===== src/rtl/add_comp_pkg.sv =====
`default_nettype none
// ============================================================================
//  Module      : add_comp_pkg
//  Description : Shared types and constants for the add/compare pipeline.
//  Revision    : 1.0 - initial release
// ============================================================================
package add_comp_pkg;

  // Three-way compare result of a sum against the threshold
  typedef enum logic [1:0] {
    LESS  = 2'd0,
    MATCH = 2'd1,
    MORE  = 2'd2
  } cmp_res_t;

  // Output stage occupancy
  typedef enum logic [0:0] {
    EMPTY = 1'b0,
    FULL  = 1'b1
  } out_state_t;

  // Threshold value restored at reset
  localparam int c_pv_default = 50;

endpackage : add_comp_pkg
`default_nettype wire


===== src/rtl/add_comp_core.sv =====
`default_nettype none
// ============================================================================
//  Module      : add_comp_core
//  Description : Combinational adder/accumulator step with saturation and a
//                three-way compare against the threshold.
//  Revision    : 1.0 - initial release
// ============================================================================
module add_comp_core
  import add_comp_pkg::*;
#(
  parameter int W = 8
) (
  input  logic [W-1:0] n1,
  input  logic [W-1:0] n2,
  input  logic [W:0]   acc,
  input  logic         acc_mode,
  input  logic         enable,
  input  logic [W:0]   thr,
  output logic [W:0]   sum_next,
  output cmp_res_t     res,
  output logic         sat_hit
);

  // One guard bit above the result width catches accumulator overflow
  localparam logic [W+1:0] c_max = {1'b0, {(W+1){1'b1}}};

  logic [W+1:0] w_base;
  logic [W+1:0] w_total;
  logic         w_over;
  logic [W:0]   w_clamped;

  assign w_base    = acc_mode ? {1'b0, acc} : '0;
  assign w_total   = w_base + {2'b00, n1} + {2'b00, n2};
  assign w_over    = acc_mode && (w_total > c_max);
  assign w_clamped = w_over ? c_max[W:0] : w_total[W:0];

  // Disabled beats produce zero and never report saturation
  always_comb begin
    sum_next = enable ? w_clamped : '0;
    sat_hit  = enable && w_over;
    if (sum_next < thr) begin
      res = LESS;
    end else if (sum_next == thr) begin
      res = MATCH;
    end else begin
      res = MORE;
    end
  end

endmodule : add_comp_core
`default_nettype wire


===== src/rtl/add_comp_pipe.sv =====
`default_nettype none
// ============================================================================
//  Module      : add_comp_pipe
//  Description : One-deep valid/ready pipeline computing a pairwise or
//                accumulated sum, compare flags against a loadable threshold,
//                a sticky saturation flag and a popped-match counter.
//  Revision    : 1.0 - initial release
// ============================================================================
module add_comp_pipe
  import add_comp_pkg::*;
#(
  parameter int W  = 8,
  parameter int PV = c_pv_default,
  parameter int CW = 8
) (
  input  logic          clk,
  input  logic          rst_n,
  input  logic          in_valid,
  output logic          in_ready,
  input  logic [W-1:0]  n1,
  input  logic [W-1:0]  n2,
  input  logic          enable_sum,
  input  logic          acc_mode,
  input  logic          acc_clr,
  input  logic          thr_load,
  input  logic [W:0]    thr_in,
  output logic          out_valid,
  input  logic          out_ready,
  output logic [W:0]    sum,
  output logic          more,
  output logic          less,
  output logic          match,
  output logic          sat,
  output logic [CW-1:0] match_cnt
);

  localparam logic [W:0]    c_pv      = PV[W:0];
  localparam logic [CW-1:0] c_cnt_max = {CW{1'b1}};

  out_state_t    r_state;
  logic [W:0]    r_sum;
  logic          r_more;
  logic          r_less;
  logic          r_match;
  logic [W:0]    r_acc;
  logic          r_sat;
  logic [W:0]    r_thr;
  logic [CW-1:0] r_cnt;

  logic          w_accept;
  logic          w_pop;
  logic [W:0]    w_acc_base;
  logic [W:0]    w_sum_next;
  cmp_res_t      w_res;
  logic          w_sat_hit;
  logic          w_acc_write;

  assign out_valid   = (r_state == FULL);
  assign in_ready    = !out_valid || out_ready;
  assign w_accept    = in_valid && in_ready;
  assign w_pop       = out_valid && out_ready;
  // A clear in the same cycle as a beat makes that beat start from zero
  assign w_acc_base  = acc_clr ? '0 : r_acc;
  assign w_acc_write = w_accept && enable_sum && acc_mode;

  assign sum       = r_sum;
  assign more      = r_more;
  assign less      = r_less;
  assign match     = r_match;
  assign sat       = r_sat;
  assign match_cnt = r_cnt;

  add_comp_core #(
    .W (W)
  ) u_core (
    .n1       (n1),
    .n2       (n2),
    .acc      (w_acc_base),
    .acc_mode (acc_mode),
    .enable   (enable_sum),
    .thr      (r_thr),
    .sum_next (w_sum_next),
    .res      (w_res),
    .sat_hit  (w_sat_hit)
  );

  // Output-stage FSM: fill on accept, drain on pop, reload on pop+accept
  always_ff @(posedge clk) begin
    if (!rst_n) begin
      r_state <= EMPTY;
    end else if (w_accept) begin
      r_state <= FULL;
    end else if (w_pop) begin
      r_state <= EMPTY;
    end
  end

  // Result register loads only on accept so a stalled beat holds stable
  always_ff @(posedge clk) begin
    if (!rst_n) begin
      r_sum   <= '0;
      r_more  <= 1'b0;
      r_less  <= 1'b0;
      r_match <= 1'b0;
    end else if (w_accept) begin
      r_sum   <= w_sum_next;
      r_more  <= enable_sum && (w_res == MORE);
      r_less  <= enable_sum && (w_res == LESS);
      r_match <= enable_sum && (w_res == MATCH);
    end
  end

  // Accumulator and sticky saturation: clear first, then apply an accumulate beat
  always_ff @(posedge clk) begin
    if (!rst_n) begin
      r_acc <= '0;
      r_sat <= 1'b0;
    end else begin
      r_acc <= w_acc_write ? w_sum_next : w_acc_base;
      if (w_acc_write && w_sat_hit) begin
        r_sat <= 1'b1;
      end else if (acc_clr) begin
        r_sat <= 1'b0;
      end
    end
  end

  // Threshold register; a beat accepted on the load edge already used the old value
  always_ff @(posedge clk) begin
    if (!rst_n) begin
      r_thr <= c_pv;
    end else if (thr_load) begin
      r_thr <= thr_in;
    end
  end

  // Count matching beats as they leave, saturating at all-ones
  always_ff @(posedge clk) begin
    if (!rst_n) begin
      r_cnt <= '0;
    end else if (w_pop && r_match && (r_cnt != c_cnt_max)) begin
      r_cnt <= r_cnt + 1'b1;
    end
  end

endmodule : add_comp_pipe
`default_nettype wire


===== config.mk =====
export PLATFORM = asap7
export DESIGN_NAME = add_comp_pipe
export DESIGN_NICKNAME = d
export VERILOG_FILES = /design/src/rtl/add_comp_pkg.sv /design/src/rtl/add_comp_core.sv /design/src/rtl/add_comp_pipe.sv
export SDC_FILE = /design/constraint.sdc
export NUM_CORES = 1
export LEC_CHECK = 0
export ABC_CLOCK_PERIOD_IN_PS = 790
export BUFFER_PORTS_ARGS = -buffer_cell BUFx2_ASAP7_75t_R
export CAP_MARGIN = 30
export CORE_ASPECT_RATIO = 0.6
export CORE_UTILIZATION = 25
export CORNER = TC
export CTS_BUF_LIST = BUFx4_ASAP7_75t_R
export DETAILED_ROUTE_END_ITERATION = 10
export PLACE_DENSITY = 0.47
export SETUP_SLACK_MARGIN = 10.0
export SKIP_LAST_GASP = 1
export SLEW_MARGIN = 20
export SYNTH_ARGS = -nofsm -noshare
export SYNTH_HDL_FRONTEND = slang
export SYNTH_SLANG_ARGS = --single-unit

===== constraint.sdc =====
# times in ps, capacitances in fF
create_clock -name clk -period 790 [get_ports clk]
set_input_delay 79 -clock clk [delete_from_list [all_inputs] [get_ports clk]]
set_output_delay 79 -clock clk [all_outputs]
set_load 3 [all_outputs]

==> results.md, run 1 <==
* Outcome: finished, final reports clean
* Fin area at 47.4 sq um
* Ant diodes at 0
* Post-Syn Nets at 374
* Synthesized instance count at 332
* Gate power share at 39.2%
* List of most frequent post-synthesis cells: 44 x INVx1, 40 x DFFHQNx1, 25 x OA211x2
* Worst vdd ir at 727 uV
* # H-tree levels at 2
* Crit path cell chain: BUFx2, NOR2x1, AND2x2, FAx1, OR2x2, FAx1, INVx1, MAJx2, OAI21x1, AO32x2, OA31x2, XNOR2x2, OR4x1, OR4x1, OR3x1, AOI21x1
* Fin. max-slew vios at 0
* Avg Cell Area, Syn at 0.126 sq um
* Crit path kind: in -> reg
* Core Area at 162 sq um
* GRT Residual Overflow at 0
* DR vias/cell at just over 7
* Area grow syn2layout at 13.6%
* Largest family of logic cells by synthesized area: compound AO/OA/AOI/OAI gates
* Static Leak at around 39 nW
* Mapped cell area at 41.7 sq um
* Tcrit/Tclk final at 81.4%
* #FFs+latches synth at 40
* Inserted Clock Buffers at 5
* Hold depth at 2
* DR vias at about 3200
* Synth top area cells: DFFHQNx1 28%, OA211x2 7.0%, XNOR2x2 5.8%
* Post-synth top area cell: DFFHQNx1
* Clk_skew at approximately 3.9 ps
* Max incr delay on CP at 86 ps
* Setup bufs post-CTS at 0
* Post-route setup slack at 147 ps
* Psw at 0.0544 mW
* Initial Utilization at 25.8%
* RSZ-0062 raised after global routing: false
* Drt pass-1 iters at 3
* Tot GR Track Use at 5.34%
* Share of layout cells above drive strength 1 at around 46%
* Largest net degree at the start of global routing at 38
* Die ar. at 224 sq um
* Worst Hold Launch: thr_in[0]
* Adder-Cell Fraction of Synth Area at 5.97%
* IO buf count at 55
* Skew-Pair Late Insertion Delay at about 57 ps
* Reg2Reg Capture Point: match
* Post-place setup slack at 90.8 ps
* Seq/Total Area, Yosys at 27.9%
* Cells on worst reg2reg path at 15
* Slowest CP cell: FAx1
* Pint at around 0.11 mW
* CTS root buffer: BUFx4
* Final TNS setup at 0 ps
* PwrDens at approximately 3400 mW/mm^2
* Sequential Power Share at 40.5%
* Critical Path Start Type: input pin
* Yosys warnings at 1
* Power consumption at 0.161 mW
* Reg2reg start: r_acc[1]
* Fin util at 29.3%
* Sw Ratio at between 30% and 40%
* Most used DFF post-synth: DFFHQNx1
* Width of the die at 18.7 um
* Layout Nets at 423
* Post-CTS Resized at 0
* Xor/xnor share of the synthesized area at 7.75%
* Slew Limit Headroom at 53.4%
* Max-cap viol count at 0
* Clk network pwr share at 20.3%
* Post-synthesis simple-gate area fraction at 24.6%
* Worst Setup SP: acc_clr
* Routability-driven placement congestion ratio at 0.573
* Critical path arrival at 684 ps
* Most common cell in the synthesized netlist: INVx1
* Crit path time final at between 600 and 700 ps
* Synth top area share at around 28%
* Buffers from clock root to sink, at most at 2
* Area after DPL at ~47 sq um
* Remaining routing DRC violations at 0
* Detailed Place HPWL at between 800 and 900 um
* CP required at between 800 and 900 ps
* Min-delay worst type: in -> reg
* Post-route ant nets at 0
* Vias in the first global route at 2847
* Final hold viol count at 0
* Worst-path clk slew at between 20 and 25 ps
* Async SR Flop Fraction at 0%
* Synth cell types at 39
* Hold EP: r_thr[0]
* Achievable clock frequency at 1560 MHz
* Post-Route WL at about 1000 um
* Rows at 36
* Hold buffer count at CTS at 0
* Setup Viol. Count Final at 0
* First-pass GRT wire length at 1520 um
* WL per Instance at 2.21 um
* CTS tree: done
* Die extent in y at 12.0 um
* I/O pin total at between 50 and 60
* Initial DRC Count at 58
* Clock sink count at 40
* Compound-Gate Fraction of Synth Area at 26.5%
* Actual slew at the worst max-slew pin at 149 ps
* FF-to-FF setup slack at 149 ps
* CP Capture Type: flip-flop
* Max FO, Critical Path at 15
-- power by group through the flow --
stage          Combinational (mW)  Sequential (mW)  Clock [mW]
2_1_floorplan              0.0528           0.0673           0
3_3_place_gp               0.0631           0.0678           0
3_5_place_dp               0.0630           0.0678           0
4_1_cts                    0.0633           0.0653      0.0335
5_1_grt                    0.0660           0.0654      0.0352
6_report                   0.0632           0.0653      0.0327
-- worst max-delay path, delay by kind of cell --
| family | cells | cell delay (ps) |
|---|---|---|
| compound gates | 4 | 151 |
| buf+inv | 2 | 50 |
| simple gates | 6 | 204 |
| fa+ha+maj | 3 | 159 |
| xor+xnor | 1 | 36 |
-- cell families after synthesis --
logic type / Yosys count
buf+inv: 57
compound gates: 90
flops: 40
fa+ha+maj: 14
simple gates: 111
xor+xnor: 20
-- flip-flops by register name (all words and copies together), names as in the netlist --
register   cells
sum            9
sat            1
match_cnt      8
less           1
match          1
out_valid      1
r_thr          9
more           1
r_acc          9
-- final cells by class --
cell class | count | area [sq um]
Inverter | 44 | 1.92
Multi-Input combinational cell | 235 | 27.1
Sequential cell | 40 | 11.7
Fill cell | 779 | 114
Clock buffer | 5 | 0.510
Clock inverter | 2 | 0.146
Timing Repair Buffer | 55 | 4.01
Tap cell | 72 | 2.10
-- worst max path at each step --
stage	slack, ps	depth (start not counted)	to
global placement	100	16	match
finish	147	16	match
floorplan	171	16	match
CTS	151	16	match
global route	131	15	match
detailed placement	91	16	match
-- through the flow --
step                hold WS, ps  std cells
finish                     51.1        453
global route               48.3        453
CTS                        50.3        453
detailed placement         57.8        446
global placement           57.3        446
floorplan                  54.4        332
-- routing by layer --
layer	routed length, um	global-route usage [%]	vias up
M1	-	-	1221
M2	512	15.5	1761
M3	365	7.51	174
M4	92	2.30	33
M5	29	1.35	0
M6	0	0	0
M7	0	0	-
-- cell usage in the layout (no fill, tap or decap), drive strengths merged, types with 9 or more instances in the layout --
cell type	synthesis	routed
OR2	16	16
FA	9	9
DFFHQN	40	40
XNOR2	16	16
AND3	15	15
AND2	24	24
OA211	25	25
OR3	18	18
INV	44	46
BUF	13	60
NAND2	19	19
AO21	21	21
No activity file was read; power rests on OpenSTA's default activity.
==> inputs of run 2 (changes only) <==
--- a/config.mk
+++ b/config.mk
@@ -5,7 +5,7 @@
 export SDC_FILE = /design/constraint.sdc
 export NUM_CORES = 1
 export LEC_CHECK = 0
-export ABC_CLOCK_PERIOD_IN_PS = 790
+export ABC_CLOCK_PERIOD_IN_PS = 560
 export BUFFER_PORTS_ARGS = -buffer_cell BUFx2_ASAP7_75t_R
 export CAP_MARGIN = 30
 export CORE_ASPECT_RATIO = 0.6
@@ -13,7 +13,7 @@
 export CORNER = TC
 export CTS_BUF_LIST = BUFx4_ASAP7_75t_R
 export DETAILED_ROUTE_END_ITERATION = 10
-export PLACE_DENSITY = 0.47
+export PLACE_DENSITY = 0.48
 export SETUP_SLACK_MARGIN = 10.0
 export SKIP_LAST_GASP = 1
 export SLEW_MARGIN = 20
==> constraint.sdc (replaced) <==
# times in ps, capacitances in fF
create_clock -name clk -period 560 [get_ports clk]
set_input_delay 56 -clock clk [delete_from_list [all_inputs] [get_ports clk]]
set_output_delay 56 -clock clk [all_outputs]
set_load 3 [all_outputs]
==> run 2 against run 1 <==
Against the previous run: final cell count rose by 13%; wire length is 2.9% higher; clock skew down 0.19 ps; total power up 55%; sequential power increased by 41%; final area up 12%; sequential share of layout area down 2.5 points; register-to-register slack got worse by 140 ps; largest power group is now combinational cells.
==> results.md, run 2 (synthesis results as in run 1) <==
* CTS root buffer: BUFx4
* Post-route ant nets at 0 (unchanged)
* Crit path time final at 547 ps
* RSZ-0062 raised after global routing: true
* Cells on worst reg2reg path at 16 (+1)
* Most frequent cells in the layout: 57 x BUFx3, 55 x BUFx2, 44 x INVx1
* Skew-Pair Late Insertion Delay at 58 ps (about the same)
* DP Cell Count at 497 (+11%)
* Outcome: finished, final reports clean
* Routability-driven placement congestion ratio at 0.578 (+0.86%)
* Slowest CP cell: FAx1
* Worst Hold Launch: thr_in[2]
* Vias in the first global route at 3177 (+12%)
* Core Area at 162 sq um (unchanged)
* Area after DPL at 51.3 sq um (+9.8%)
* Drt pass-1 iters at 3 (unchanged)
* First-pass GRT wire length at 1590 um (+5.1%)
* Fillers at 782 (+0.39%)
* Fin util at 32.7% (+3.4 points)
* Actual slew at the worst max-slew pin at 142 ps (-6.91 ps)
* Die extent in y at 12.0 um (unchanged)
* Buffers from clock root to sink, at most at 2 (unchanged)
* Largest net degree at the start of global routing at 38 (unchanged)
* WL per Instance at 2.01 um (-9.0%)
* Hold EP: r_thr[2]
* Static Leak at 46.9 nW (+20%)
* CP required at 603 ps (-228 ps)
* CTS tree: done
* Reg2Reg Capture Point: match
* Clock sink count at 40 (unchanged)
* Tot GR Track Use at 5.58% (+0.24 points)
* Max incr delay on CP at 64 ps (-22 ps)
* Share of layout cells above drive strength 1 at 53.2% (+7.5 points)
* Die ar. at 224 sq um (unchanged)
* Initial Utilization at 25.8% (unchanged)
* I/O pin total at 56 (unchanged)
* Commonest non-fill, non-tap cell in the layout: BUFx3
* Clk_skew at 3.71 ps (-0.194 ps)
* Setup Viol. Count Final at 0 (unchanged)
* Hold depth at 2 (unchanged)
* Crit path cell chain: NOR2x2, AND2x4, FAx1, OR2x2, FAx1, INVx1, MAJx2, BUFx6f, OA21x2, OA31x2, AO211x2, AO32x1, OR4x1, OR4x1, OR3x1, AOI21x1
* Min-delay worst type: in -> reg
* # H-tree levels at 2 (unchanged)
* Remaining routing DRC violations at 0 (unchanged)
* CP Capture Type: flip-flop
* Initial DRC Count at 44 (-24%)
* Power consumption at 0.250 mW (+55%)
* Area grow syn2layout at 26.7%
* Fin area at 52.9 sq um (+12%)
* Max-cap viol count at 0 (unchanged)
* Ant diodes at 0 (unchanged)
* Post-Route WL at 1030 um (+2.9%)
* Rows at 36 (unchanged)
* Inserted Clock Buffers at 5 (unchanged)
* Detailed Place HPWL at 857 um (+5.4%)
* Worst-path clk slew at 25 ps (+2 ps)
* Hold slack at 28.1 ps (-23.0 ps)
* Final hold viol count at 0 (unchanged)
* Reg2reg start: r_acc[1]
* Critical Path Start Type: flip-flop
* Tcrit/Tclk final at roughly 100%
* Non-filler instance count after layout at 512 (+13%)
* Critical path arrival at 591 ps (-94 ps)
* IO buf count at 55 (unchanged)
* Width of the die at 18.7 um (unchanged)
* FF-to-FF setup slack at 13 ps (-136 ps)
* DR vias at 3443 (+8.0%)
* DR vias/cell at 6.72 (-4.5%)
* Slew Limit Headroom at 55.6% (+2.2 points)
* Fin. max-slew vios at 0 (unchanged)
* GRT Residual Overflow at 0 (unchanged)
* PwrDens at 4720 mW/mm^2 (+39%)
* Max FO, Critical Path at 4 (-11)
* Worst vdd ir at 1070 uV (+47%)
* Achievable clock frequency at between 1500 and 2000 MHz
* Crit path kind: reg -> reg
* Layout Nets at 482 (+14%)
## run 2: metal layers
layer | wire, um | vias to the layer above | GRT usage [%]
M1 | - | 1343 | -
M2 | 511 | 1875 | 15.7
M3 | 375 | 191 | 8.08
M4 | 112 | 34 | 2.72
M5 | 29 | 0 | 1.31
M6 | 0 | 0 | 0
M7 | 0 | - | 0
## run 2: area by class of cell
| type | instances | area [sq um] | area share, % |
|---|---|---|---|
| inverter | 44 | 1.92 | 3.64 |
| tap | 72 | 2.10 | 3.97 |
| sequential | 40 | 11.7 | 22.1 |
| clock buffer | 5 | 0.510 | 0.965 |
| timing repair buffer | 113 | 9.14 | 17.3 |
| clock inverter | 2 | 0.146 | 0.276 |
| multi-input combinational | 236 | 27.4 | 51.8 |
## run 2: what timing repair did
action,4_1_cts,5_1_grt
gates resized for setup,1,1
setup buffers,5,2
setup endpoints to repair,3,3
cloned,1,0
endpoints found under the hold margin,0,0
pin swaps,11,5
hold buffers,0,0
## run 2: worst max path at each step
stage,start,to,slack (ps),depth (start not counted)
2_1_floorplan,acc_clr,match,-33,16
4_1_cts,r_acc[1],match,11,16
6_report,r_acc[1],match,13,16
5_1_grt,r_acc[1],match,-5,16
3_5_place_dp,acc_clr,match,-47,15
3_3_place_gp,acc_clr,match,-45,15
## run 2: power by group
| group | total [mW] | switching, mW | internal, mW |
|---|---|---|---|
| clock network | 0.0467 | 0.0291 | 0.0176 |
| logic | 0.111 | 0.0502 | 0.0608 |
| registers | 0.0920 | 0.00284 | 0.0892 |
## run 2: worst max-delay path: cells and delay by family (launching register included)
kind                       cells  cell delay, ps
and+or+nand+nor                6             182
adders and majority gates      3             129
buffers and inverters          2              37
DFF                            1              62
AOI/OAI and AO/OA              5             119
## run 2: metrics by stage
stage	setup TNS (ps)	setup slack, ps
2_1_floorplan	-61.8	-32.9
3_3_place_gp	-116	-44.9
3_5_place_dp	-119	-47.1
4_1_cts	0	10.7
5_1_grt	-4.83	-4.83
6_report	0	12.5
==> inputs of run 3 (changes only) <==
--- a/config.mk
+++ b/config.mk
@@ -13,6 +13,7 @@
 export CORNER = TC
 export CTS_BUF_LIST = BUFx4_ASAP7_75t_R
 export DETAILED_ROUTE_END_ITERATION = 10
+export GPL_TIMING_DRIVEN = 0
 export PLACE_DENSITY = 0.48
 export SETUP_SLACK_MARGIN = 10.0
 export SKIP_LAST_GASP = 1
==> run 3 against run 2 <==
Against the previous run: worst hold slack lost 0.17 ps; sequential share of layout area grew 1.1 points; clock skew grew 0.16 ps; clock power grew 4%; setup slack lost 16 ps; sequential cell count is the same; final cell count shrank 5.5%; the flow now finishes with violations (setup timing); first-iteration DRC count grew 110%; via count shrank 6.1%; highest routed layer unchanged; count of clock-buffer cells in the layout is the same; die area is the same; critical path type unchanged; wire length shrank 1.7%.
==> results.md, run 3 (synthesis results as in run 1) <==
* Outcome: finished, violations left
* Violations in the final reports: setup timing
* Clk_skew at 3.87 ps (+0.158 ps)
* Critical Path Start Type: flip-flop
* Final TNS setup at -3.08 ps (-3.08 ps)
* Most frequent cells in the layout: 62 x BUFx2, 44 x INVx1, 40 x DFFHQNx1
* Static Leak at 43.4 nW (-7.5%)
* CP required at 603 ps (about the same)
* Detailed Place HPWL at 829 um (-3.4%)
* PwrDens at 4720 mW/mm^2 (about the same)
* Inserted Clock Buffers at 5 (unchanged)
* Worst-path clk slew at 26 ps (about the same)
* Slew Limit Headroom at 64.4% (+8.8 points)
* Fillers at 800 (+2.3%)
* Setup Viol. Count Final at 2 (+2)
* DR vias/cell at 6.68 (-0.64%)
* Fin area at 50.4 sq um (-4.8%)
* IO buf count at 52 (-5.5%)
* Tot GR Track Use at 5.44% (-0.14 points)
* CTS root buffer: BUFx4
* Vias in the first global route at 2904 (-8.6%)
* Skew-Pair Late Insertion Delay at 58 ps (about the same)
* Crit path time final at 563 ps (+15.6 ps)
* First-pass GRT wire length at 1540 um (-3.3%)
* Post-Route WL at 1010 um (-1.7%)
* Max incr delay on CP at 63 ps (about the same)
* Min-delay worst type: in -> reg
* GRT Residual Overflow at 0 (unchanged)
* Width of the die at 18.7 um (unchanged)
* Critical path arrival at 607 ps (+16 ps)
* Remaining routing DRC violations at 0 (unchanged)
* Layout Nets at 453 (-6.0%)
* Final hold viol count at 0 (unchanged)
* # H-tree levels at 2 (unchanged)
* Post-route setup slack at -3.04 ps (-15.6 ps)
* Achievable clock frequency at 1780 MHz (-2.8%)
* Routability-driven placement congestion ratio at 0.561 (-2.9%)
* WL per Instance at 2.09 um (+4.0%)
* Die ar. at 224 sq um (unchanged)
* Post-place setup slack at -109 ps (-61.4 ps)
* Commonest non-fill, non-tap cell in the layout: BUFx2
* Hold slack at 28.0 ps (-0.168 ps)
* Area after DPL at 47.9 sq um (-6.7%)
* I/O pin total at 56 (unchanged)
* Buffers from clock root to sink, at most at 2 (unchanged)
* CTS tree: done
* DR vias at 3234 (-6.1%)
* CP Capture Type: flip-flop
* Die extent in y at 12.0 um (unchanged)
* Post-CTS Resized at 0 (-1)
* Max-cap viol count at 0 (unchanged)
* Tcrit/Tclk final at 101% (+2.8 points)
* Drt pass-1 iters at 4 (+1)
* RSZ-0062 raised after global routing: true
* Ant diodes at 0 (unchanged)
* Actual slew at the worst max-slew pin at 114 ps (-28.1 ps)
* Fin. max-slew vios at 0 (unchanged)
* Slowest CP cell: FAx1
* Initial DRC Count at 94 (+110%)
* Share of layout cells above drive strength 1 at 50.0% (-3.2 points)
* Crit path kind: reg -> reg
* Worst vdd ir at 1390 uV (+30%)
* Clock sink count at 40 (unchanged)
* Rows at 36 (unchanged)
* Max FO, Critical Path at 6 (+2)
* Power consumption at 0.238 mW (-4.8%)
* Largest net degree at the start of global routing at 14 (-63%)
* Area grow syn2layout at 20.6%
* Hold buffer count at CTS at 0 (unchanged)
* Initial Utilization at 25.8% (unchanged)
* Post-route ant nets at 0 (unchanged)
* Crit path cell chain: NOR2x2, AND2x4, FAx1, OR2x2, FAx1, INVx1, MAJx2, OAI21x1, AO32x2, OA31x2, XNOR2x2, OR4x1, OR4x1, OR3x1, AOI21x1
* Core Area at 162 sq um (unchanged)
[run 3: worst paths after layout]
| check | from | to | slack (ps) | cells past startpoint |
|---|---|---|---|---|
| worst min register to register | match_cnt[7] | match_cnt[7] | 59 | 1 |
| worst max register to register | r_acc[1] | match | -3 | 15 |
| worst min-delay path | thr_in[6] | r_thr[6] | 28 | 2 |
| worst max-delay path | r_acc[1] | match | -3 | 15 |
[run 3: layout make-up]
class	count	area, sq um	share of cell area, %
tap	72	2.10	4.17
timing repair buffer	72	5.54	11.0
clock buffer	5	0.510	1.01
sequential	40	11.7	23.2
inverter	44	1.92	3.82
buffer	13	1.22	2.43
clock inverter	3	0.219	0.434
multi-input combinational	235	27.2	54.0
[run 3: what timing repair did]
action,in CTS,in global routing
endpoints found under the setup margin,3,3
pin swaps,14,1
setup buffers,15,5
endpoints found under the hold margin,0,0
[run 3: worst max-delay path, delay by kind of cell (launching register included)]
family,cells,cell delay [ps]
simple gates,6,184
fa+ha+maj,3,132
compound gates,4,114
flops,1,62
xor+xnor,1,36
buf+inv,1,19
[run 3: power breakdown]
part | internal, mW | switching (mW)
Combinational | 0.0503 | 0.0470
Sequential | 0.0892 | 0.00280
Clock | 0.0183 | 0.0302
[run 3: per-stage QoR]
stage               cells  utilization (%)
finish                484             31.2
global route          484             31.2
CTS                   479             30.9
detailed placement    456             29.6
global placement      456             29.6
floorplan             332                -
[run 3: routing by layer]
| metal | share of wire, % | up-vias | GRT usage, % | wire [um] |
|---|---|---|---|---|
| M1 | - | 1282 | - | - |
| M2 | 52 | 1756 | 16.0 | 524 |
| M3 | 37 | 163 | 7.67 | 371 |
| M4 | 8.5 | 33 | 2.23 | 86 |
| M5 | 2.8 | 0 | 1.15 | 28 |
| M6 | 0 | 0 | 0 | 0 |
| M7 | 0 | - | 0 | 0 |
